===== config.mk =====
export PLATFORM = ihp-sg13g2
export DESIGN_NAME = int_fp_convert
export DESIGN_NICKNAME = d
export VERILOG_FILES = /design/src/rtl/int_fp_pkg.sv /design/src/rtl/int_fp_convert_lod9.sv /design/src/rtl/int_fp_convert.sv
export SDC_FILE = /design/constraint.sdc
export NUM_CORES = 1
export LEC_CHECK = 0
export BUFFER_PORTS_ARGS = -buffer_cell sg13g2_buf_2
export CELL_PAD_IN_SITES_DETAIL_PLACEMENT = 1
export CELL_PAD_IN_SITES_GLOBAL_PLACEMENT = 2
export CORE_AREA = 17 17 145 148
export DETAILED_ROUTE_END_ITERATION = 7
export DIE_AREA = 0 0 162 165
export GPL_TIMING_DRIVEN = 1
export HOLD_SLACK_MARGIN = 0.03
export PLACE_DENSITY = 0.88
export SETUP_SLACK_MARGIN = 0.05
export SYNTH_ARGS = -nofsm -noshare
export SYNTH_HDL_FRONTEND = slang
export SYNTH_SLANG_ARGS = --single-unit

===== constraint.sdc =====
create_clock -name clk -period 3.3 [get_ports clk]
set_input_delay 0.66 -clock clk [delete_from_list [all_inputs] [get_ports clk]]
set_output_delay 0.66 -clock clk [all_outputs]
set_load 0.05 [all_outputs]

===== src/rtl/int_fp_pkg.sv =====
// Shared int8/fp16 format constants, mode codes and pipeline bundles.
// Used by int_fp_convert and the int_fp_add datapath.
package int_fp_pkg;

    localparam int FP16_EXP_W = 5;
    localparam int FP16_MAN_W = 10;

    localparam logic [FP16_EXP_W-1:0] FP16_BIAS    = 5'd15;
    localparam logic [FP16_EXP_W-1:0] FP16_EXP_MAX = 5'd31;

    localparam logic [7:0] INT8_MAX = 8'h7F;
    localparam logic [7:0] INT8_MIN = 8'h80;

    localparam logic MODE_FP  = 1'b1;
    localparam logic MODE_INT = 1'b0;

    typedef enum logic [2:0] {
        CLS_ZERO,
        CLS_SHIFT,
        CLS_NAN,
        CLS_INF,
        CLS_MIN,
        CLS_SAT
    } cls_t;

    typedef struct packed {
        logic        mode;
        logic [15:0] a;
    } in_t;

    typedef struct packed {
        logic        mode;
        logic        sign;
        logic        nz;
        cls_t        cls;
        logic [10:0] sig;
        logic [3:0]  sh;
    } s1_t;

    function automatic logic [7:0] neg8(input logic [7:0] v);
        return 8'd0 - v;
    endfunction

endpackage


===== src/rtl/int_fp_convert_lod9.sv =====
// Combinational 9-bit leading-one detector.
// pos is the index of the highest set bit; zero flags an all-zero input.
module lod9 (
    input  logic [8:0] v,
    output logic [3:0] pos,
    output logic       zero
);

    always_comb begin
        pos = '0;
        for (int i = 0; i < 9; i++) begin
            if (v[i]) pos = 4'(i);
        end
    end

    assign zero = ~|v;

endmodule


===== src/rtl/int_fp_convert.sv =====
// Pipelined int8 <-> fp16 converter, one conversion per cycle.
// Input register, classify stage, then shift/pack into the output register.
module int_fp_convert
    import int_fp_pkg::*;
#(
    parameter logic [7:0] NAN_INT = 8'h00
) (
    input  logic        clk,
    input  logic        rst_n,
    input  logic        in_valid,
    input  logic        mode,
    input  logic [15:0] a,
    output logic        out_valid,
    output logic [15:0] c,
    output logic        sat,
    output logic        inexact
);

    logic v0;
    in_t  s0;
    logic v1;
    s1_t  s1;
    s1_t  s1_nxt;

    always_ff @(posedge clk or negedge rst_n) begin
        if (!rst_n) begin
            v0 <= 1'b0;
            s0 <= '0;
        end else begin
            v0 <= in_valid;
            if (in_valid) s0 <= '{mode: mode, a: a};
        end
    end

    logic [8:0] mag9;
    logic [3:0] lod_pos;
    logic       lod_zero;

    assign mag9 = s0.a[7] ? (9'd0 - {1'b1, s0.a[7:0]})
                          : {1'b0, s0.a[7:0]};

    lod9 u_lod (
        .v    (mag9),
        .pos  (lod_pos),
        .zero (lod_zero)
    );

    logic [4:0] fexp;
    logic [9:0] fman;
    logic [4:0] ediff;

    assign fexp  = s0.a[14:10];
    assign fman  = s0.a[9:0];
    assign ediff = fexp - FP16_BIAS;

    always_comb begin
        s1_nxt      = '0;
        s1_nxt.mode = s0.mode;
        if (s0.mode == MODE_FP) begin
            s1_nxt.sign = s0.a[7];
            s1_nxt.sig  = {2'b00, mag9};
            s1_nxt.sh   = lod_pos;
            s1_nxt.cls  = lod_zero ? CLS_ZERO : CLS_SHIFT;
        end else begin
            s1_nxt.sign = s0.a[15];
            s1_nxt.sig  = {1'b1, fman};
            s1_nxt.nz   = |s0.a[14:0];
            unique case (1'b1)
                (fexp == FP16_EXP_MAX && fman != '0):
                    s1_nxt.cls = CLS_NAN;
                (fexp == FP16_EXP_MAX && fman == '0):
                    s1_nxt.cls = CLS_INF;
                (fexp < FP16_BIAS):
                    s1_nxt.cls = CLS_ZERO;
                (fexp >= FP16_BIAS && fexp <= 5'd21): begin
                    s1_nxt.cls = CLS_SHIFT;
                    s1_nxt.sh  = ediff[3:0];
                end
                (fexp == 5'd22 && s0.a[15] && fman == '0):
                    s1_nxt.cls = CLS_MIN;
                default:
                    s1_nxt.cls = CLS_SAT;
            endcase
        end
    end

    always_ff @(posedge clk or negedge rst_n) begin
        if (!rst_n) begin
            v1 <= 1'b0;
            s1 <= '0;
        end else begin
            v1 <= v0;
            if (v0) s1 <= s1_nxt;
        end
    end

    // One right/left shift amount serves both directions: 10 - p or 10 - (e-15).
    logic [3:0]  sh_amt;
    logic [18:0] itmp;
    logic [4:0]  iexp;
    logic [10:0] fmag;
    logic [10:0] lost_mask;
    logic        lost;
    logic [7:0]  r8;
    logic [15:0] res_c;
    logic        res_sat;
    logic        res_inx;

    assign sh_amt    = 4'd10 - s1.sh;
    assign itmp      = {10'd0, s1.sig[8:0]} << sh_amt;
    assign iexp      = FP16_BIAS + {1'b0, s1.sh};
    assign fmag      = s1.sig >> sh_amt;
    assign lost_mask = ~(11'h7FF << sh_amt);
    assign lost      = |(s1.sig & lost_mask);

    always_comb begin
        res_c   = '0;
        res_sat = 1'b0;
        res_inx = 1'b0;
        r8      = '0;
        if (s1.mode == MODE_FP) begin
            if (s1.cls != CLS_ZERO) begin
                res_c = {s1.sign, iexp, itmp[9:0]};
            end
        end else begin
            unique case (s1.cls)
                CLS_NAN: begin
                    r8      = NAN_INT;
                    res_sat = 1'b1;
                end
                CLS_INF: begin
                    r8      = s1.sign ? INT8_MIN : INT8_MAX;
                    res_sat = 1'b1;
                end
                CLS_ZERO: begin
                    res_inx = s1.nz;
                end
                CLS_SHIFT: begin
                    r8      = s1.sign ? neg8(fmag[7:0]) : fmag[7:0];
                    res_inx = lost;
                end
                CLS_MIN: begin
                    r8 = INT8_MIN;
                end
                default: begin
                    r8      = s1.sign ? INT8_MIN : INT8_MAX;
                    res_sat = 1'b1;
                end
            endcase
            res_c = {{8{r8[7]}}, r8};
        end
    end

    always_ff @(posedge clk or negedge rst_n) begin
        if (!rst_n) begin
            out_valid <= 1'b0;
            c         <= '0;
            sat       <= 1'b0;
            inexact   <= 1'b0;
        end else begin
            out_valid <= v1;
            if (v1) begin
                c       <= res_c;
                sat     <= res_sat;
                inexact <= res_inx;
            end
        end
    end

endmodule


===== ihp-sg13g2_excerpts/config.mk =====
# Excerpt of ihp-sg13g2/config.mk
# A value set with ?= is a default, which the design's own settings replace.
export DONT_USE_CELLS += \
sg13g2_lgcp_1 \
sg13g2_sighold \
sg13g2_slgcp_1 \
sg13g2_dfrbp_2
export IO_PLACER_V ?= Metal2
export IO_PLACER_H ?= Metal3
export MIN_ROUTING_LAYER    ?= Metal2
export MAX_ROUTING_LAYER    ?= Metal5

===== ihp-sg13g2_excerpts/tech.lef =====
# Excerpt of ihp-sg13g2/lef/sg13g2_tech.lef
LAYER Metal1
  TYPE ROUTING ;
  DIRECTION HORIZONTAL ;
  PITCH 0.42 ;
  WIDTH 0.16 ;
END Metal1
LAYER Metal2
  TYPE ROUTING ;
  DIRECTION VERTICAL ;
  PITCH 0.48 ;
  WIDTH 0.20 ;
END Metal2
LAYER Metal3
  TYPE ROUTING ;
  DIRECTION HORIZONTAL ;
  PITCH 0.42 ;
  WIDTH 0.20 ;
END Metal3
LAYER Metal4
  TYPE ROUTING ;
  DIRECTION VERTICAL ;
  PITCH 0.48 ;
  WIDTH 0.20 ;
END Metal4
LAYER Metal5
  TYPE ROUTING ;
  DIRECTION HORIZONTAL ;
  PITCH 0.42 ;
  WIDTH 0.20 ;
END Metal5
# Excerpt of ihp-sg13g2/lef/sg13g2_stdcell.lef
SITE CoreSite
  CLASS CORE ;
  SIZE 0.48 BY 3.78 ;
END CoreSite

===== ihp-sg13g2_excerpts/setRC.tcl =====
# Excerpt of ihp-sg13g2/setRC.tcl
# Resistance in kohm and capacitance in pF, per um of wire. Final timing uses extracted values instead.
set_layer_rc -layer Metal2 -resistance 2.53519E-03 -capacitance 1.69121E-04
set_layer_rc -layer Metal3 -resistance 1.54329E-03 -capacitance 1.82832E-04
set_layer_rc -layer Metal4 -resistance 6.31424E-04 -capacitance 1.66454E-04
set_layer_rc -layer Metal5 -resistance 6.84051E-04 -capacitance 8.57431E-05
set_wire_rc -signal -resistance 2.07259E-03 -capacitance 1.73072E-04
set_wire_rc -clock -resistance 2.48603E-03 -capacitance 1.44812E-04

===== ihp-sg13g2_excerpts/cells.lib =====
/* Parts of the Liberty data used for synthesis and timing (excerpt, values as in the source).
   Cells: for some kinds of gate, the type with the most instances after synthesis of run 1. It also
   covers part of the worst setup path after synthesis of run 1. Some of that path's arcs have their
   delay table, with only the index points near the path's slews and loads. Where several tables fit
   an arc's edges, the slowest sets its delay; tables that set no delay on this path are left out.
   Everything else is left out. */
/* ihp-sg13g2/lib/sg13g2_stdcell_typ_1p20V_25C.lib */
library (sg13g2_stdcell_typ_1p20V_25C) {
  delay_model : table_lookup;
  capacitive_load_unit (1,pf);
  leakage_power_unit : "1pW";
  time_unit : "1ns";
  voltage_unit : "1V";
  nom_temperature : 25;
  nom_voltage : 1.2;
  operating_conditions (sg13g2_stdcell_typ_1p20V_25C) {
    process : 1;
    temperature : 25;
    voltage : 1.2;
  }
  lu_table_template (TIMING_DELAY_7x7ds1) {
    variable_1 : input_net_transition;
    variable_2 : total_output_net_capacitance;
  }
  cell (sg13g2_a21oi_1) {
    area : 9.072;
    cell_leakage_power : 114.477;
    pin (Y) {
      direction : "output";
      function : "!((A1*A2)+B1)";
    }
    pin (A1) {
      direction : "input";
      capacitance : 0.00301392;
    }
    pin (A2) {
      direction : "input";
      capacitance : 0.00304949;
    }
    pin (B1) {
      direction : "input";
      capacitance : 0.00287829;
    }
  }
  cell (sg13g2_a221oi_1) {
    area : 14.5152;
    pin (Y) {
      direction : "output";
      function : "!((A1*A2)+(B1*B2)+C1)";
      timing () {
        related_pin : "B2";
        timing_sense : negative_unate;
        timing_type : combinational;
        when : "(A1 * !A2 * B1 * !C1)";
        cell_rise (TIMING_DELAY_7x7ds1) {
          index_1 ("0.0186, 0.0966");
          index_2 ("0.001, 0.0234");
          values ( \
            "0.107336, 0.3069", \
            "0.136267, 0.33759" \
          );
        }
      }
    }
    pin (A1) {
      direction : "input";
      capacitance : 0.00296655;
    }
    pin (A2) {
      direction : "input";
      capacitance : 0.00300247;
    }
    pin (B1) {
      direction : "input";
      capacitance : 0.00292453;
    }
    pin (B2) {
      direction : "input";
      capacitance : 0.00302059;
    }
    pin (C1) {
      direction : "input";
      capacitance : 0.0028559;
    }
  }
  cell (sg13g2_buf_16) {
    area : 45.36;
    pin (X) {
      direction : "output";
      function : "A";
      timing () {
        related_pin : "A";
        timing_sense : positive_unate;
        timing_type : combinational;
        cell_rise (TIMING_DELAY_7x7ds1) {
          index_1 ("0.0186, 0.0966, 0.174");
          index_2 ("0.001, 0.3744");
          values ( \
            "0.0559696, 0.129942", \
            "0.09361, 0.168776", \
            "0.118026, 0.195208" \
          );
        }
      }
    }
    pin (A) {
      direction : "input";
      capacitance : 0.0170499;
    }
  }
  cell (sg13g2_buf_8) {
    area : 23.5872;
    pin (X) {
      direction : "output";
      function : "A";
      timing () {
        related_pin : "A";
        timing_sense : positive_unate;
        timing_type : combinational;
        cell_fall (TIMING_DELAY_7x7ds1) {
          index_1 ("0.0186, 0.0966");
          index_2 ("0.001, 0.1872, 0.312");
          values ( \
            "0.0630408, 0.128584, 0.164302", \
            "0.100198, 0.166951, 0.202729" \
          );
        }
      }
    }
    pin (A) {
      direction : "input";
      capacitance : 0.00856578;
    }
  }
  cell (sg13g2_dfrbpq_1) {
    area : 48.9888;
    cell_leakage_power : 510.516;
    pin (Q) {
      direction : "output";
      function : "IQ";
      timing () {
        related_pin : "CLK";
        timing_sense : non_unate;
        timing_type : rising_edge;
        cell_rise (TIMING_DELAY_7x7ds1) {
          index_1 ("0.0186, 0.0966");
          index_2 ("0.001, 0.0234, 0.039");
          values ( \
            "0.156312, 0.221556, 0.264872", \
            "0.193883, 0.259702, 0.303134" \
          );
        }
      }
    }
    pin (CLK) {
      direction : "input";
      capacitance : 0.00276968;
    }
    pin (D) {
      direction : "input";
      capacitance : 0.00141962;
    }
    pin (RESET_B) {
      direction : "input";
      capacitance : 0.00508666;
    }
    ff (IQ,IQN) {
      clear : "RESET_B'";
      clocked_on : "CLK";
      next_state : "D";
    }
  }
  cell (sg13g2_mux2_2) {
    area : 19.9584;
    pin (X) {
      direction : "output";
      function : "(!S*A0)+(S*A1)";
      timing () {
        related_pin : "S";
        timing_sense : negative_unate;
        timing_type : combinational;
        when : "(A0 * !A1)";
        cell_fall (TIMING_DELAY_7x7ds1) {
          index_1 ("0.0186, 0.0966");
          index_2 ("0.001, 0.0468");
          values ( \
            "0.15996, 0.238554", \
            "0.193317, 0.272163" \
          );
        }
      }
    }
    pin (A0) {
      direction : "input";
      capacitance : 0.00277208;
    }
    pin (A1) {
      direction : "input";
      capacitance : 0.00287527;
    }
    pin (S) {
      direction : "input";
      capacitance : 0.00504218;
    }
  }
  cell (sg13g2_nand2_1) {
    area : 7.2576;
    cell_leakage_power : 81.2456;
    pin (Y) {
      direction : "output";
      function : "!(A*B)";
    }
    pin (A) {
      direction : "input";
      capacitance : 0.00288593;
    }
    pin (B) {
      direction : "input";
      capacitance : 0.00297812;
    }
  }
  cell (sg13g2_nand2b_2) {
    area : 14.5152;
    pin (Y) {
      direction : "output";
      function : "!(!A_N*B)";
      timing () {
        related_pin : "A_N";
        timing_sense : positive_unate;
        timing_type : combinational;
        cell_fall (TIMING_DELAY_7x7ds1) {
          index_1 ("0.0186, 0.0966");
          index_2 ("0.001, 0.0468, 0.078");
          values ( \
            "0.0842136, 0.188233, 0.254974", \
            "0.122387, 0.226631, 0.293458" \
          );
        }
      }
    }
    pin (A_N) {
      direction : "input";
      capacitance : 0.00219968;
    }
    pin (B) {
      direction : "input";
      capacitance : 0.00561566;
    }
  }
  cell (sg13g2_o21ai_1) {
    area : 9.072;
    cell_leakage_power : 126.64;
    pin (Y) {
      direction : "output";
      function : "!((A1+A2)*B1)";
    }
    pin (A1) {
      direction : "input";
      capacitance : 0.00337155;
    }
    pin (A2) {
      direction : "input";
      capacitance : 0.0033406;
    }
    pin (B1) {
      direction : "input";
      capacitance : 0.00320963;
    }
  }
}

* Word-level counts from Yosys, hierarchy flattened
Index checks and enable logic that the tools add are counted.
Word-level totals: flip-flop bits (word level) 59, input bits 20, output and inout port bits 19, logic and storage cells 70
Operators by class: $add $sub $neg 5, $lt $le $gt $ge 3, equality and inequality tests 5, shifts and indexed selects 3, mux-type cells 24, bitwise operators 2, reductions and logical operators 14
Operators with widths (count):
- two-way mux 16 bit | 2
- case mux 8 bit (3 select lines) | 1
- two-way mux 18 bit | 1
- two-way mux 8 bit | 2
- case mux 3 bit (5 select lines) | 1
- OR reduction 15 bit | 1
- two-way mux 3 bit | 4
- AND 11 bit | 1
- NOT 11 bit | 1
- OR reduction 11 bit | 1
- << shifter 11 x 4 -> 11 bit, first input constant | 1
- >> shifter 11 x 4 -> 8 bit | 1
- == test 5 bit, second input constant | 2
- logical NOT 10 bit | 1
- nonzero test 10 bit | 1
- << shifter 9 x 4 -> 10 bit | 1
- two-way mux 9 bit | 1
- OR reduction 9 bit | 1
- subtractor 1 x 9 -> 9 bit, first input constant | 1
- two-way mux 4 bit | 2
- subtractor 1 x 8 -> 8 bit, first input constant | 1
- two-way mux 1 bit | 7
- adder 4 x 4 -> 5 bit, first input constant | 1
- >= comparator 5 x 4 -> 1 bit, second input constant | 1
- other kinds (14) | 19

* Longest topological paths before layout
Gate-level depths: netlist of run 1.
word-level depth 11, gate-level depth with buffers 11, gate-level depth less buffers 7

* Hierarchy
Synthesis of run 1 repeated with hierarchy kept, for this count alone.
Second synthesis, totals: cells, all modules 540, area, all modules 8017.3 um2
Modules (own cells, without submodules):
- int_fp_convert | instances 1, cells an instance 523, area an instance 7854.1 um2, seq. area each 2890.3 um2
- lod9 | instances 1, cells an instance 17, area an instance 163.3 um2, seq. area each 0.0 um2

* Worst setup path before layout of run 1
OpenSTA, ideal clock, no wires.
kind flip-flop to flip-flop, from register s1[1] (netlist bit), to register c[10], setup time 127 ps, arrival 1262 ps, data required time 3173 ps, path slack 1911 ps, stages on the path, launching flop included 11, path buffers 3, period minus slack after synthesis 1389 ps, path through dfrbpq_1 -> buf_16 -> mux2_2 -> a22oi_1 -> nand2_2 -> a221oi_1 -> buf_4 -> a21oi_2 -> nand2b_2 -> buf_8 -> a22oi_1
Between the ends: longest elaborated chain between the ends 6
Ends and longest elaborated chain:
- from (decl) | line int_fp_convert.sv:22 | s1_t s1;
- from (signal assigned) | line int_fp_convert.sv:93 | if (v0) s1 <= s1_nxt;
- subtractor 4 bit * | line int_fp_convert.sv:109 | assign sh_amt = 4'd10 - s1.sh;
- >> shifter 11 x 4 -> 8 bit * | line int_fp_convert.sv:112 | assign fmag = s1.sig >> sh_amt;
- subtractor 1 x 8 -> 8 bit | line int_fp_pkg.sv:41 | return 8'd0 - v;
- two-way mux 8 bit * | line int_fp_convert.sv:139 | r8 = s1.sign ? neg8(fmag[7:0]) : fmag[7:0];
- case mux 8 bit (3 select lines) * | line int_fp_convert.sv:126 | unique case (s1.cls)
- two-way mux 16 bit * | line int_fp_convert.sv:121 | if (s1.mode == MODE_FP) begin
- to (signal assigned) | line int_fp_convert.sv:163 | c <= res_c;
- to (decl) | line int_fp_convert.sv:14 | output logic [15:0] c,
Mark *: on every way between the ends. The rest lies on a longest branch, timed or not. A chain may end at the register's enable or synchronous reset.

* Worst setup path in the final report of run 1
from register s1[1] (netlist bit), to register c[7]
Between the ends: longest elaborated chain between the ends 6, elaborated cells on any way between the ends 8, classes of those cells add/sub (2); shift (2); mux (4)
Ends and longest elaborated chain (line):
- subtractor 4 bit * | int_fp_convert.sv:109
- >> shifter 11 x 4 -> 8 bit | int_fp_convert.sv:112
- subtractor 1 x 8 -> 8 bit | int_fp_pkg.sv:41
- two-way mux 8 bit | int_fp_convert.sv:139
- case mux 8 bit (3 select lines) | int_fp_convert.sv:126
- two-way mux 16 bit * | int_fp_convert.sv:121
Marks and branches as above.

* The excerpt's cells in the synthesized netlist of run 1
Cells by type:
- dfrbpq_1 | count 58, area of all instances 2841.4 um2
- o21ai_1 | count 50, area of all instances 453.6 um2
- a21oi_1 | count 47, area of all instances 426.4 um2
- nand2_1 | count 38, area of all instances 275.8 um2
- a221oi_1 | count 9, area of all instances 130.6 um2
- buf_8 | count 2, area of all instances 47.2 um2
- buf_16 | count 1, area of all instances 45.4 um2
- mux2_2 | count 1, area of all instances 20.0 um2
- nand2b_2 | count 1, area of all instances 14.5 um2
- types not in the excerpt (27) | count 246, area of all instances 2466.8 um2
- total | count 453, area of all instances 6721.6 um2

* Slew, load and delay along the worst setup path after synthesis of run 1
OpenSTA, ideal clock, no wires.
Launch: kind flip-flop to flip-flop, clock arrival at the launching flip-flop 0.0000 ns
Arc by arc:
- dfrbpq_1 | timing arc CLK -> Q, edges rise -> rise, input transition 0.0000 ns, fanout 1, load capacitance 0.0173 pF, arc delay 0.1948 ns, arrival at the output 0.1948 ns
- buf_16 | timing arc A -> X, edges rise -> rise, input transition 0.0798 ns, fanout 7, load capacitance 0.0274 pF, arc delay 0.0908 ns, arrival at the output 0.2856 ns
- mux2_2 | timing arc S -> X, edges rise -> fall, input transition 0.0236 ns, fanout 5, load capacitance 0.0148 pF, arc delay 0.1858 ns, arrival at the output 0.4714 ns
- a22oi_1 | timing arc A2 -> Y, edges fall -> rise, input transition 0.0544 ns, fanout 2, load capacitance 0.0090 pF, arc delay 0.1222 ns, arrival at the output 0.5936 ns
- nand2_2 | timing arc B -> Y, edges rise -> fall, input transition 0.1178 ns, fanout 2, load capacitance 0.0054 pF, arc delay 0.0724 ns, arrival at the output 0.6660 ns
- a221oi_1 | timing arc B2 -> Y, edges fall -> rise, input transition 0.0395 ns, fanout 1, load capacitance 0.0039 pF, arc delay 0.1406 ns, arrival at the output 0.8066 ns
- buf_4 | timing arc A -> X, edges rise -> rise, input transition 0.1185 ns, fanout 7, load capacitance 0.0239 pF, arc delay 0.1401 ns, arrival at the output 0.9467 ns
- a21oi_2 | timing arc A2 -> Y, edges rise -> fall, input transition 0.0447 ns, fanout 1, load capacitance 0.0022 pF, arc delay 0.0526 ns, arrival at the output 0.9993 ns
- nand2b_2 | timing arc A_N -> Y, edges fall -> fall, input transition 0.0438 ns, fanout 1, load capacitance 0.0084 pF, arc delay 0.1134 ns, arrival at the output 1.1128 ns
- buf_8 | timing arc A -> X, edges fall -> fall, input transition 0.0502 ns, fanout 9, load capacitance 0.0261 pF, arc delay 0.0870 ns, arrival at the output 1.1998 ns
- a22oi_1 | timing arc B1 -> Y, edges fall -> rise, input transition 0.0264 ns, fanout 1, load capacitance 0.0014 pF, arc delay 0.0625 ns, arrival at the output 1.2622 ns
End of the path: arrival 1.2622 ns, data required time 3.1733 ns, path slack 1.9111 ns

==> PnR_summary.wiki, run 1 <==
{| class="wikitable"
! Metric !! Value
|-
| Total number of tap cells || 0
|-
| Fraction of layout cells with a size suffix above 1 || 0.122
|-
| Via density || 6.45
|-
| Final worst clock skew || 0.00747 ns
|-
| DRC Markers || 0
|-
| Tmin final || 1.99 ns
|-
| Slew at the pin closest to its max-slew limit || roughly 0.45 ns
|-
| Length of the first detailed-routing pass in iterations || 4
|-
| Gate count of the mapped netlist || between 400 and 500
|-
| Proportion of synthesized chip area in sequential cells || 0.423
|-
| Overall overflow remaining after global route || 0
|-
| Total Die Area || 26,700 sq um
|-
| Number of clock buffers inserted by TritonCTS || 17
|-
| Run status || finished, violations left
|-
| Via count of the first global-routing pass || between 3,000 and 4,000
|-
| Most frequent cell on the critical path || sg13g2_buf_1
|-
| Max H-tree Level || 4
|-
| Synthesis-to-layout area growth || 8.83%
|-
| Total via count after detailed routing || approximately 3,300
|-
| Clock latency on the worst-skew pair || between 0.3 and 0.4 ns
|-
| Die extent in y || around 170 um
|-
| Total GRT Usage || 0.0718
|-
| Yosys warning total || 1
|-
| Total setup buffers inserted after CTS || 0
|-
| HP Start || inexact
|-
| Rows || 34
|-
| Number of max-fanout violations in the final report || 1
|-
| Max-slew headroom at the worst pin || 0.822
|-
| Iteration-0 DRC Markers || 197
|-
| Max VDD drop || around 2300 uV
|-
| Worst Setup SP || s1[1]
|-
| Final cell area excluding filler cells || roughly 7300 sq um
|-
| Unrepaired setup endpoints after global routing || false
|-
| Boundary pin count || 39
|-
| Global-route wire length before repair || ~22,000 um
|-
| Maximum operating frequency || about 500 MHz
|-
| Number of register bits inferred by synthesis || 58
|-
| Cell at the root of the clock tree || sg13g2_buf_4
|-
| Number of setup violations in the final report || 0
|-
| Total negative setup slack || 0 ns
|-
| CTS tree || built
|-
| Total of cells resized after clock tree synthesis || 0
|-
| Netlist Area Pre-Place || roughly 6700 sq um
|-
| Final wirelength || around 13,000 um
|-
| Buf/Inv on CP || 3
|-
| # hold bufs at CTS || 0
|-
| Critical path peak fanout || 8
|-
| Violated checks || max-fanout violations
|-
| Setup slack on the worst flop-to-flop path || around 1.3 ns
|-
| Most instantiated flip-flop cell in the synthesis netlist || sg13g2_dfrbpq_1
|-
| Worst hold path depth || 2
|-
| Post-synthesis area per instance || between 10 and 15 sq um
|-
| Initial core utilization || 0.410
|-
| Required arrival time at the worst endpoint || around 3.5 ns
|-
| Unique cell type count in the Yosys netlist || 36
|-
| Wirelength per Cell || 26.2 um
|-
| P_leak || around 560 nW
|-
| DP HPWL || just over 10,000 um
|-
| Core footprint || about 16,000 sq um
|-
| Pin count of the biggest net entering global routing || 17
|-
| Crit path DAT || approximately 2.2 ns
|-
| Pwr per Cell Area || roughly 300 nW/um^2
|-
| Post-detailed-placement cell area || slightly below 7000 sq um
|-
| Port bufs || 38
|-
| Remaining number of nets flagged by the antenna check after routing || 0
|-
| Reg-to-Reg Start || s1[1]
|-
| Slowest cell on the critical path || sg13g2_a221oi_1
|-
| Worst-case setup slack after placement || 1.36 ns
|-
| Total power || 2.20 mW
|-
| Die extent in x || 162 um
|-
| Buffer depth of the longest clock path || 2
|-
| Worst stage delay on the critical path || ~0.41 ns
|-
| Crit Path Class || flip-flop to flip-flop
|-
| Final hold viol count || 0
|-
| List of cells traversed by the critical path || buf_1 -> buf_1 -> nand2b_1 -> o21ai_1 -> o21ai_1 -> a221oi_1 -> a21oi_2 -> nand2b_2 -> buf_1 -> a22oi_1
|-
| Count of clock tree sinks || 58
|-
| Number of nets in the finished design || roughly 520
|-
| Final number of max-transition violations || 0
|-
| Initial antenna violation count || 0
|-
| Post-Synthesis Net Count || 473
|-
| Startpoint kind of the worst setup timing path || flip-flop
|-
| Endpoint type of the worst setup path || flip-flop
|-
| Final WS setup || ~1.3 ns
|-
| Cell family contributing the most delay on the critical path || compound AO/OA/AOI/OAI gates
|-
| Final period util || 0.602
|-
| End of the worst register-to-register path || c[7]
|-
| Placer congestion estimate || 0.474
|-
| Clock-pin slew on the worst setup and hold paths || about 0.03 ns
|-
| Final antenna diode count || 0
|-
| R2R cell count || 10
|-
| Hold Path End || inexact
|-
| Hold WC Path Type || flip-flop to flip-flop
|-
| Max Cap Viol || 0
|}
logic make-up (layout without fill, tap and decap cells):
family	after synthesis	in the layout	share of synthesized area
simple gates	151	151	0.198
compound gates	134	134	0.198
buf+inv	76	130	0.0926
flops	58	58	0.423
mux	23	23	0.0653
xor+xnor	11	11	0.0238
power by group:
part           switching (mW)  internal, mW
Clock                   0.213         0.370
Combinational           0.300         0.178
Sequential             0.0679          1.07
Total                   0.581          1.62
cell usage after synthesis (all sizes together), types with 2 or more instances:
cell type,number,area (sq um)
nor2b,12,109
xor2,3,43.5
a21oi,48,441
o21ai,50,454
xnor2,8,116
or2,3,27.2
mux2,22,401
a21o,7,88.9
inv,30,163
nand2b,8,78.0
nor3,10,90.7
nor2,29,210
buf,46,459
nand2,40,298
and2,17,154
nand3,14,127
nor4,8,109
dfrbpq,58,2840
nand3b,2,25.4
nand4,3,32.7
a221oi,9,131
a22oi,20,217
and3,2,25.4
worst max-delay path by stage:
stage,to,slack (ns),depth (start not counted)
detailed placement,c[7],1.36,10
floorplan,c[10],1.91,10
global placement,c[15],1.43,10
global route,c[13],1.16,10
CTS,c[7],1.35,10
finish,c[7],1.31,10
registers in the layout (all words and copies together) (netlist names):
register   count
s1            20
c             16
sat            1
inexact        1
out_valid      1
fexp           5
s0             2
v1             1
fman          10
v0             1
layout by cell type (no fill, tap or decap), types with 6 or more instances in the layout:
| cell type | count |
|---|---|
| sg13g2_a21oi_1 | 47 |
| sg13g2_a21o_1 | 7 |
| sg13g2_buf_8 | 16 |
| sg13g2_nand2_1 | 38 |
| sg13g2_mux2_1 | 21 |
| sg13g2_nor3_1 | 10 |
| sg13g2_nor4_1 | 6 |
| sg13g2_and2_1 | 17 |
| sg13g2_nor2b_1 | 12 |
| sg13g2_nand3_1 | 14 |
| sg13g2_o21ai_1 | 50 |
| sg13g2_dfrbpq_1 | 58 |
| sg13g2_a22oi_1 | 20 |
| sg13g2_buf_1 | 39 |
| sg13g2_nand2b_1 | 7 |
| sg13g2_xnor2_1 | 8 |
| sg13g2_inv_1 | 36 |
| sg13g2_nor2_1 | 29 |
| sg13g2_a221oi_1 | 9 |
| sg13g2_buf_2 | 38 |
per-layer routing:
metal	global-route usage	routed length, um	vias to the layer above
Metal3	0.109	5840	58
Metal1	-	-	1715
Metal2	0.188	7120	1499
Metal4	0	321	0
Metal5	0	0	-
worst reg2reg max path: cells and delay by family (launching register included):
family                 cells  stage delay, ns
AO/OA/AOI/OAI              5            0.83
buffers and inverters      3            0.53
flip-flops                 1            0.25
AND/OR/NAND/NOR            2            0.24
area by class of cell:
type                    instances  area, sq um
flip-flops and latches         58         2840
multi-input cells             319         3260
fillers                      1174         9090
clock buffers                  17          392
repair buffers                 77          628
clock inverters                 6         32.7
inverters                      30          163
metrics by stage:
stage               instances   util  hold WS (ns)
finish                    507  0.446         0.303
global route              507  0.446         0.321
CTS                       507  0.446         0.306
detailed placement        484  0.420         0.296
global placement          484  0.420         0.286
floorplan                 453      -         0.191
(Power assumes the default switching activity.)
==> run 2: changes to the inputs <==
CORE_AREA = 17 17 157 160   (was 17 17 145 148)
DIE_AREA = 0 0 174 177   (was 0 0 162 165)
PLACE_DENSITY = 0.79   (was 0.88)
clock period = 1.7 ns   (was 3.3 ns; I/O delays follow)
==> run 2 against run 1 <==
  * The run still ends with max-fanout violations unresolved
  * Total power grew 130%
  * Global-route usage decreased by 0.75 points
  * Sequential power rose by 93%
  * Clock power rose to 3.3 times the previous value
  * Count of clock-buffer cells in the layout did not move
  * Via count increased by 1.7%
  * First-iteration DRC count down 29%
  * Final area is 7.0% higher
  * Combinational power grew 100%
  * Maximum frequency up 30%
  * Setup slack got worse by 1.1 ns
  * Clock skew grew 0.0020 ns
==> PnR_summary.wiki, run 2 (synthesized netlist as in run 1, its figures left out) <==
{| class="wikitable"
! Metric !! Value
|-
| Reg with most FFs || s1
|-
| Rows || 37 (+8.8%)
|-
| Endpoint type of the worst setup path || flip-flop
|-
| Overall overflow remaining after global route || 0 (unchanged)
|-
| Critical path peak fanout || 8 (unchanged)
|-
| Required arrival time at the worst endpoint || 1.86 ns (-1.64 ns)
|-
| Sum of Metal3 wire segment lengths after detailed routing || 6320 um (+8.2%)
|-
| Core utilization of the finished layout || 0.401 (-0.0452)
|-
| Length of the first detailed-routing pass in iterations || 6 (+2)
|-
| Placer congestion estimate || 0.474 (about the same)
|-
| Iteration-0 DRC Markers || 140 (-29%)
|-
| Core footprint || 19,500 sq um (+19%)
|-
| Number of setup violations in the final report || 0 (unchanged)
|-
| Clock-pin slew on the worst setup and hold paths || 0.03 ns (about the same)
|-
| Crit path DAT || 1.69 ns (-0.50 ns)
|-
| Total via count after detailed routing || 3,327 (+1.7%)
|-
| Number of clock buffers inserted by TritonCTS || 17 (unchanged)
|-
| Synthesis-to-layout area growth || 16.4%
|-
| Via density || 6.36 (-1.4%)
|-
| Violated checks || max-fanout violations
|-
| DRC Markers || 0 (unchanged)
|-
| Final number of max-transition violations || 0 (unchanged)
|-
| Max VDD drop || 11,500 uV (+390%)
|-
| Final wirelength || 13,900 um (+4.3%)
|-
| Final antenna diode count || 0 (unchanged)
|-
| Clock latency on the worst-skew pair || 0.29 ns (-0.05 ns)
|-
| Total negative setup slack || 0 ns (unchanged)
|-
| Worst-case setup slack after placement || 0.0605 ns (-1.30 ns)
|-
| Final period util || 0.896 (+0.294)
|-
| Startpoint kind of the worst setup timing path || flip-flop
|-
| Max Cap Viol || 0 (unchanged)
|-
| Crit Path Class || flip-flop to flip-flop
|-
| Final worst clock skew || 0.00944 ns (+0.00197 ns)
|-
| Metal2 routed wirelength after detailed routing || 7070 um (-0.72%)
|-
| Buffer depth of the longest clock path || 2 (unchanged)
|-
| Tmin final || 1.52 ns (-0.463 ns)
|-
| Maximum operating frequency || 656 MHz (+30%)
|-
| Slew at the pin closest to its max-slew limit || 0.278 ns (-0.167 ns)
|-
| Pwr per Cell Area || 654 nW/um^2 (+120%)
|-
| Number of nets in the finished design || 539 (+3.1%)
|-
| Total Die Area || 30,800 sq um (+15%)
|-
| Pin count of the biggest net entering global routing || 17 (unchanged)
|-
| Max-slew headroom at the worst pin || 0.889 (+0.0667)
|-
| Post-detailed-placement cell area || 7030 sq um (+2.0%)
|-
| Count of clock tree sinks || 58 (unchanged)
|-
| Number of max-fanout violations in the final report || 1 (unchanged)
|-
| DP HPWL || 10,800 um (+6.0%)
|-
| Most common library cell in the layout ignoring fill and taps || sg13g2_dfrbpq_1
|-
| Total power || 5.12 mW (+130%)
|-
| Cell at the root of the clock tree || sg13g2_buf_8
|-
| DR WL Metal4 || 464 um (+45%)
|-
| Total GRT Usage || 0.0643 (-0.00749)
|-
| Max FFs per register || 20 (unchanged)
|-
| Final WS setup || 0.176 ns (-1.14 ns)
|-
| Run status || finished, violations left
|-
| Port bufs || 38 (unchanged)
|-
| Initial core utilization || 0.344 (-0.0656)
|-
| P_leak || 728 nW (+31%)
|-
| Final hold viol count || 0 (unchanged)
|-
| Wirelength per Cell || 26.5 um (+1.1%)
|-
| Global-route wire length before repair || 22,700 um (+3.1%)
|-
| Boundary pin count || 39 (unchanged)
|-
| Unrepaired setup endpoints after global routing || false
|-
| Total number of tap cells || 0 (unchanged)
|-
| Max H-tree Level || 4 (unchanged)
|-
| Die extent in y || 177 um (+7.3%)
|-
| Hold WC Path Type || input port to flip-flop
|-
| Fraction of layout cells with a size suffix above 1 || 0.136 (+0.0135)
|-
| Commonest cells after routing, fill and taps aside || sg13g2_dfrbpq_1 (57), sg13g2_o21ai_1 (50), sg13g2_buf_1 (48), sg13g2_a21oi_1 (47), sg13g2_buf_2 (43)
|-
| Remaining number of nets flagged by the antenna check after routing || 0 (unchanged)
|-
| # hold bufs at CTS || 0 (unchanged)
|-
| Die extent in x || 174 um (+7.4%)
|-
| CTS tree || built
|-
| Via count of the first global-routing pass || 3,562 (+1.3%)
|-
| Initial antenna violation count || 0 (unchanged)
|-
| Final cell area excluding filler cells || 7830 sq um (+7.0%)
|}
## run 2: cell types whose count changed in the layout (fill, tap and decap cells not counted), sizes merged
cell	change
buf	+16
## run 2: per-layer routing
layer,global-route usage,vias up,part of all wire
Metal4,0.00105,0,0.033
Metal3,0.0996,57,0.46
Metal2,0.165,1524,0.51
Metal1,-,1746,-
Metal5,0,-,0
## run 2: path summary, 6_finish.rpt
check                         from       to  slack (ns)  cells after the start
max in group asynchronous    rst_n    s1[5]        0.96                      3
max                          s1[2]    c[14]        0.18                     10
min reg2reg                inexact  inexact        0.30                      2
min in group asynchronous    rst_n   s0[15]        0.31                      2
min                           mode   s0[16]        0.22                      3
max reg2reg                  s1[2]    c[14]        0.18                     10
## run 2: where the power goes
| group | internal, mW | total [mW] | switching [mW] |
|---|---|---|---|
| logic | 0.369 | 0.971 | 0.602 |
| registers | 2.08 | 2.20 | 0.123 |
| clock network | 1.42 | 1.95 | 0.530 |
## run 2: stage by stage
step | instances | hold slack [ns]
floorplan | 453 | 0.191
global placement | 499 | 0.290
detailed placement | 499 | 0.291
CTS | 522 | 0.200
global route | 523 | 0.204
finish | 523 | 0.217
## run 2: final cells by class
| cell class | count | area (sq um) |
|---|---|---|
| clock inverters | 6 | 32.7 |
| repair buffers | 93 | 777 |
| flip-flops and latches | 58 | 2840 |
| inverters | 30 | 163 |
| clock buffers | 17 | 749 |
| multi-input cells | 319 | 3260 |
| fillers | 1406 | 11700 |
## run 2: repair_timing
| action | 4_1_cts | 5_1_grt |
|---|---|---|
| setup buffers | 0 | 1 |
| endpoints found under the setup margin | 0 | 12 |
| resized for setup | 0 | 4 |
## run 2: worst max-delay path, cell delays in order (launching register included)
cell             delay, ns
sg13g2_dfrbpq_1       0.20
sg13g2_buf_2          0.13
sg13g2_buf_1          0.13
sg13g2_and2_1         0.13
sg13g2_and2_1         0.08
sg13g2_a21o_1         0.14
sg13g2_nor3_1         0.14
sg13g2_a21oi_2        0.08
sg13g2_nand2b_2       0.12
sg13g2_buf_1          0.14
sg13g2_a22oi_1        0.10
==> run 3: changes to the inputs <==
CORE_AREA = 17 17 168 171   (was 17 17 157 160)
DIE_AREA = 0 0 185 188   (was 0 0 174 177)
SYNTH_HIERARCHICAL = 1   (was default)
==> run 3 against run 2 <==
  * The run still ends with max-fanout violations unresolved
  * Combinational power up 65%
  * Sequential power up 5%
  * Hold slack worse by 0.0073 ns
  * Setup slack worse by 0.10 ns
  * Maximum frequency down 6.2%
  * Sequential share of layout area down 5.9 points
  * Critical endpoint unchanged
  * Largest power group unchanged
==> PnR_summary.wiki, run 3 <==
{| class="wikitable"
! Metric !! Value
|-
| Run status || finished, violations left
|-
| Violated checks || max-fanout violations
|-
| Total via count after detailed routing || 4,345 (+31%)
|-
| Final cell area excluding filler cells || 9510 sq um (+22%)
|-
| Final period util || 0.956 (+0.0593)
|-
| CTS tree || built
|-
| Synthesis-to-layout area growth || 18.6%
|-
| Via density || 6.73 (+5.7%)
|-
| Metal4 capacity usage during global routing || 0.00476 (+0.00371)
|-
| Sw Share || 0.276 (+0.0312)
|-
| Most area-hungry cell type in the Yosys netlist || sg13g2_dfrbpq_1
|-
| Gate count of the mapped netlist || 540 (+19%)
|-
| Number of max-fanout violations in the final report || 1 (unchanged)
|-
| Length of the first detailed-routing pass in iterations || 4 (-2)
|-
| Number of setup violations in the final report || 0 (unchanged)
|-
| Fraction of layout cells with a size suffix above 1 || 0.146 (+0.00976)
|-
| List of cells traversed by the critical path || nand2_2 -> xnor2_1 -> buf_1 -> mux2_1 -> nand2_1 -> and4_2 -> nand2_2 -> a221oi_1
|-
| Max Cap Viol || 0 (unchanged)
|-
| Relative contribution of the clock network to total power || 0.332 (-0.048)
|-
| Slowest cell on the critical path || sg13g2_and4_2
|-
| Overall overflow remaining after global route || 0 (unchanged)
|-
| Unique cell type count in the Yosys netlist || 35 (-2.8%)
|-
| Number of cells in the finished layout apart from fillers || 646 (+24%)
|-
| Total GRT Usage || 0.0735 (+0.00925)
|-
| Most frequently used cell type in the post-synthesis netlist || sg13g2_dfrbpq_1
|-
| Commonest cells after routing, fill and taps aside || sg13g2_buf_1 (75), sg13g2_dfrbpq_1 (58), sg13g2_buf_2 (58), sg13g2_o21ai_1 (51), sg13g2_a21oi_1 (42)
|-
| Placer congestion estimate || 0.489 (+3.0%)
|-
| Endpoint type of the worst setup path || flip-flop
|-
| Final antenna diode count || 0 (unchanged)
|-
| Unrepaired setup endpoints after global routing || true
|-
| Int Pwr || 4.22 mW (+9.3%)
|-
| Initial core utilization || 0.352 (+0.00772)
|-
| Most instantiated flip-flop cell in the synthesis netlist || sg13g2_dfrbpq_1
|-
| Metal3 global-route usage || 0.107 (+0.00691)
|-
| Crit Path Class || flip-flop to flip-flop
|-
| Final hold viol count || 0 (unchanged)
|-
| Hold WC Path Type || input port to flip-flop
|-
| Max VDD drop || 9780 uV (-15%)
|-
| Most frequent cell on the critical path || sg13g2_nand2_2
|-
| Final number of max-transition violations || 0 (unchanged)
|-
| Most common library cell in the layout ignoring fill and taps || sg13g2_buf_1
|-
| Sequential power share || 0.394 (-0.036)
|-
| Count of clock tree sinks || 59 (+1.7%)
|-
| Via count of the first global-routing pass || 4,461 (+25%)
|-
| Rows || 40 (+8.1%)
|-
| Busiest layer in global routing || Metal2
|-
| Cell at the root of the clock tree || sg13g2_buf_8
|-
| Reg with most FFs || s1
|-
| Final worst clock skew || 0.00890 ns (-0.000539 ns)
|-
| Crit path DAT || 1.77 ns (+0.08 ns)
|-
| Tmin final || 1.62 ns (+0.101 ns)
|-
| Yosys warning total || 4 (+3)
|-
| Worst stage delay on the critical path || 0.26 ns (+0.06 ns)
|-
| Clock-pin slew on the worst setup and hold paths || 0.03 ns (about the same)
|-
| DP HPWL || 15,000 um (+39%)
|-
| Startpoint kind of the worst setup timing path || flip-flop
|-
| Total number of tap cells || 0 (unchanged)
|-
| Buf/Inv on CP || 1 (-2)
|-
| DRC Markers || 0 (unchanged)
|-
| Setup slack on the worst flop-to-flop path || 0.08 ns (-0.10 ns)
|-
| Buffer depth of the longest clock path || 2 (unchanged)
|-
| Max-slew headroom at the worst pin || 0.878 (-0.0109)
|-
| Min Hold Slack || 0.210 ns (-0.00735 ns)
|-
| Die extent in x || 185 um (+6.3%)
|-
| Top cell types by occurrence after synthesis || sg13g2_dfrbpq_1 (59), sg13g2_o21ai_1 (51), sg13g2_buf_1 (43)
|-
| Number of register bits inferred by synthesis || 59 (+1.7%)
|-
| Number of clock buffers inserted by TritonCTS || 17 (unchanged)
|-
| Max H-tree Level || 4 (unchanged)
|-
| Area fraction of the dominant cell type after synthesis || 0.361 (-0.0622)
|-
| Filler Cell Count || 1,632 (+16%)
|-
| Port bufs || 38 (unchanged)
|-
| Core footprint || 22,800 sq um (+17%)
|-
| Iteration-0 DRC Markers || 319 (+130%)
|-
| Boundary pin count || 39 (unchanged)
|-
| Total negative setup slack || 0 ns (unchanged)
|-
| Pwr per Cell Area || 614 nW/um^2 (-6.2%)
|-
| Share of power burned in combinational logic || 0.274 (+0.084)
|-
| Global-route wire length before repair || 29,700 um (+31%)
|-
| Remaining number of nets flagged by the antenna check after routing || 0 (unchanged)
|-
| Proportion of synthesized chip area in sequential cells || 0.361 (-0.0622)
|-
| Slew at the pin closest to its max-slew limit || 0.306 ns (+0.0273 ns)
|-
| Wirelength per Cell || 29.5 um (+11%)
|-
| Metal2 Use GR || 0.191 (+0.0264)
|-
| Placed cells || 607 (+22%)
|-
| Pin count of the biggest net entering global routing || 17 (unchanged)
|-
| P_leak || 825 nW (+13%)
|-
| Die extent in y || 188 um (+6.2%)
|-
| Max FFs per register || 21 (+5.0%)
|-
| Netlist Area Pre-Place || 8020 sq um (+19%)
|-
| Cell family contributing the most delay on the critical path || simple AND/OR/NAND/NOR gates
|-
| Initial antenna violation count || 0 (unchanged)
|-
| Maximum operating frequency || 616 MHz (-6.2%)
|-
| Post-detailed-placement cell area || 8510 sq um (+21%)
|-
| Clock latency on the worst-skew pair || 0.30 ns (about the same)
|-
| Post-synthesis area per instance || 14.8 sq um (about the same)
|-
| Leading post-synthesis cells by cell area || sg13g2_dfrbpq_1 (36%), sg13g2_mux2_1 (9.1%), sg13g2_o21ai_1 (5.8%)
|-
| Critical path peak fanout || 8 (unchanged)
|-
| Required arrival time at the worst endpoint || 1.84 ns (-0.02 ns)
|-
| Switching power || 1.61 mW (+29%)
|-
| Total Die Area || 34,800 sq um (+13%)
|-
| Number of nets in the finished design || 663 (+23%)
|-
| Final wirelength || 19,000 um (+37%)
|}
## run 3: routing by layer
layer   routed length (um)  share of wire
Metal2               10500           0.55
Metal3                7740           0.41
Metal4                 833          0.044
Metal5                   0              0
## run 3: metrics by stage
| stage | total power, mW | setup WS (ns) | util |
|---|---|---|---|
| CTS | 5.81 | 0.0826 | 0.409 |
| floorplan | 3.41 | 0.128 | - |
| finish | 5.84 | 0.0754 | 0.417 |
| detailed placement | 3.83 | -0.0204 | 0.374 |
| global route | 6.11 | -0.0342 | 0.417 |
| global placement | 3.79 | 0.0515 | 0.374 |
## run 3: cell type report
cell class / instances / area [sq um] / area share
Clock buffer: 17 / 749 / 0.0788
Sequential cell: 59 / 2890 / 0.304
Tie cell: 6 / 43.5 / 0.00458
Timing Repair Buffer: 137 / 1150 / 0.121
Multi-Input combinational cell: 394 / 4500 / 0.473
Clock inverter: 5 / 27.2 / 0.00286
Inverter: 28 / 154 / 0.0162
## run 3: worst register-to-register path, stage by stage, from the launching register on
cell and delay [ns]:
sg13g2_dfrbpq_2 0.25, sg13g2_nand2_2 0.09, sg13g2_xnor2_1 0.16, sg13g2_buf_1 0.14
sg13g2_mux2_1 0.18, sg13g2_nand2_1 0.07, sg13g2_and4_2 0.26, sg13g2_nand2_2 0.15
sg13g2_a221oi_1 0.18
## run 3: logic make-up after synthesis
kind of cell / count (synthesis) / share of synthesized area
and+or+nand+nor: 194 / 0.219
buffers and inverters: 86 / 0.0817
muxes: 50 / 0.138
AOI/OAI and AO/OA: 132 / 0.168
xor gates and xnor gates: 18 / 0.0326
DFF: 59 / 0.361
other: 1 / 0.000905
## run 3: final timing paths
kind,from,to,cells after the start
max,s1[0],c[14],8
min,a[6],fman[6],3
max reg2reg,s1[0],c[14],8
min reg2reg,v1,out_valid,0
max in group asynchronous,rst_n,fman[7],3
min in group asynchronous,rst_n,fexp[1],1
## run 3: timing repair
item,in CTS,in global routing
endpoints found under the hold margin,0,0
setup buffers,2,15
hold buffers,0,0
gates resized for setup,4,22
setup endpoints to repair,12,16
pin swaps,1,13
## run 3: power by group through the flow
stage	Sequential, mW	Combinational, mW	Clock (mW)
final	2.30	1.60	1.94
after global routing	2.32	1.74	2.04
after CTS	2.30	1.54	1.98
after detailed placement	2.31	1.52	0
after global placement	2.30	1.49	0
after floorplan	2.43	0.974	0
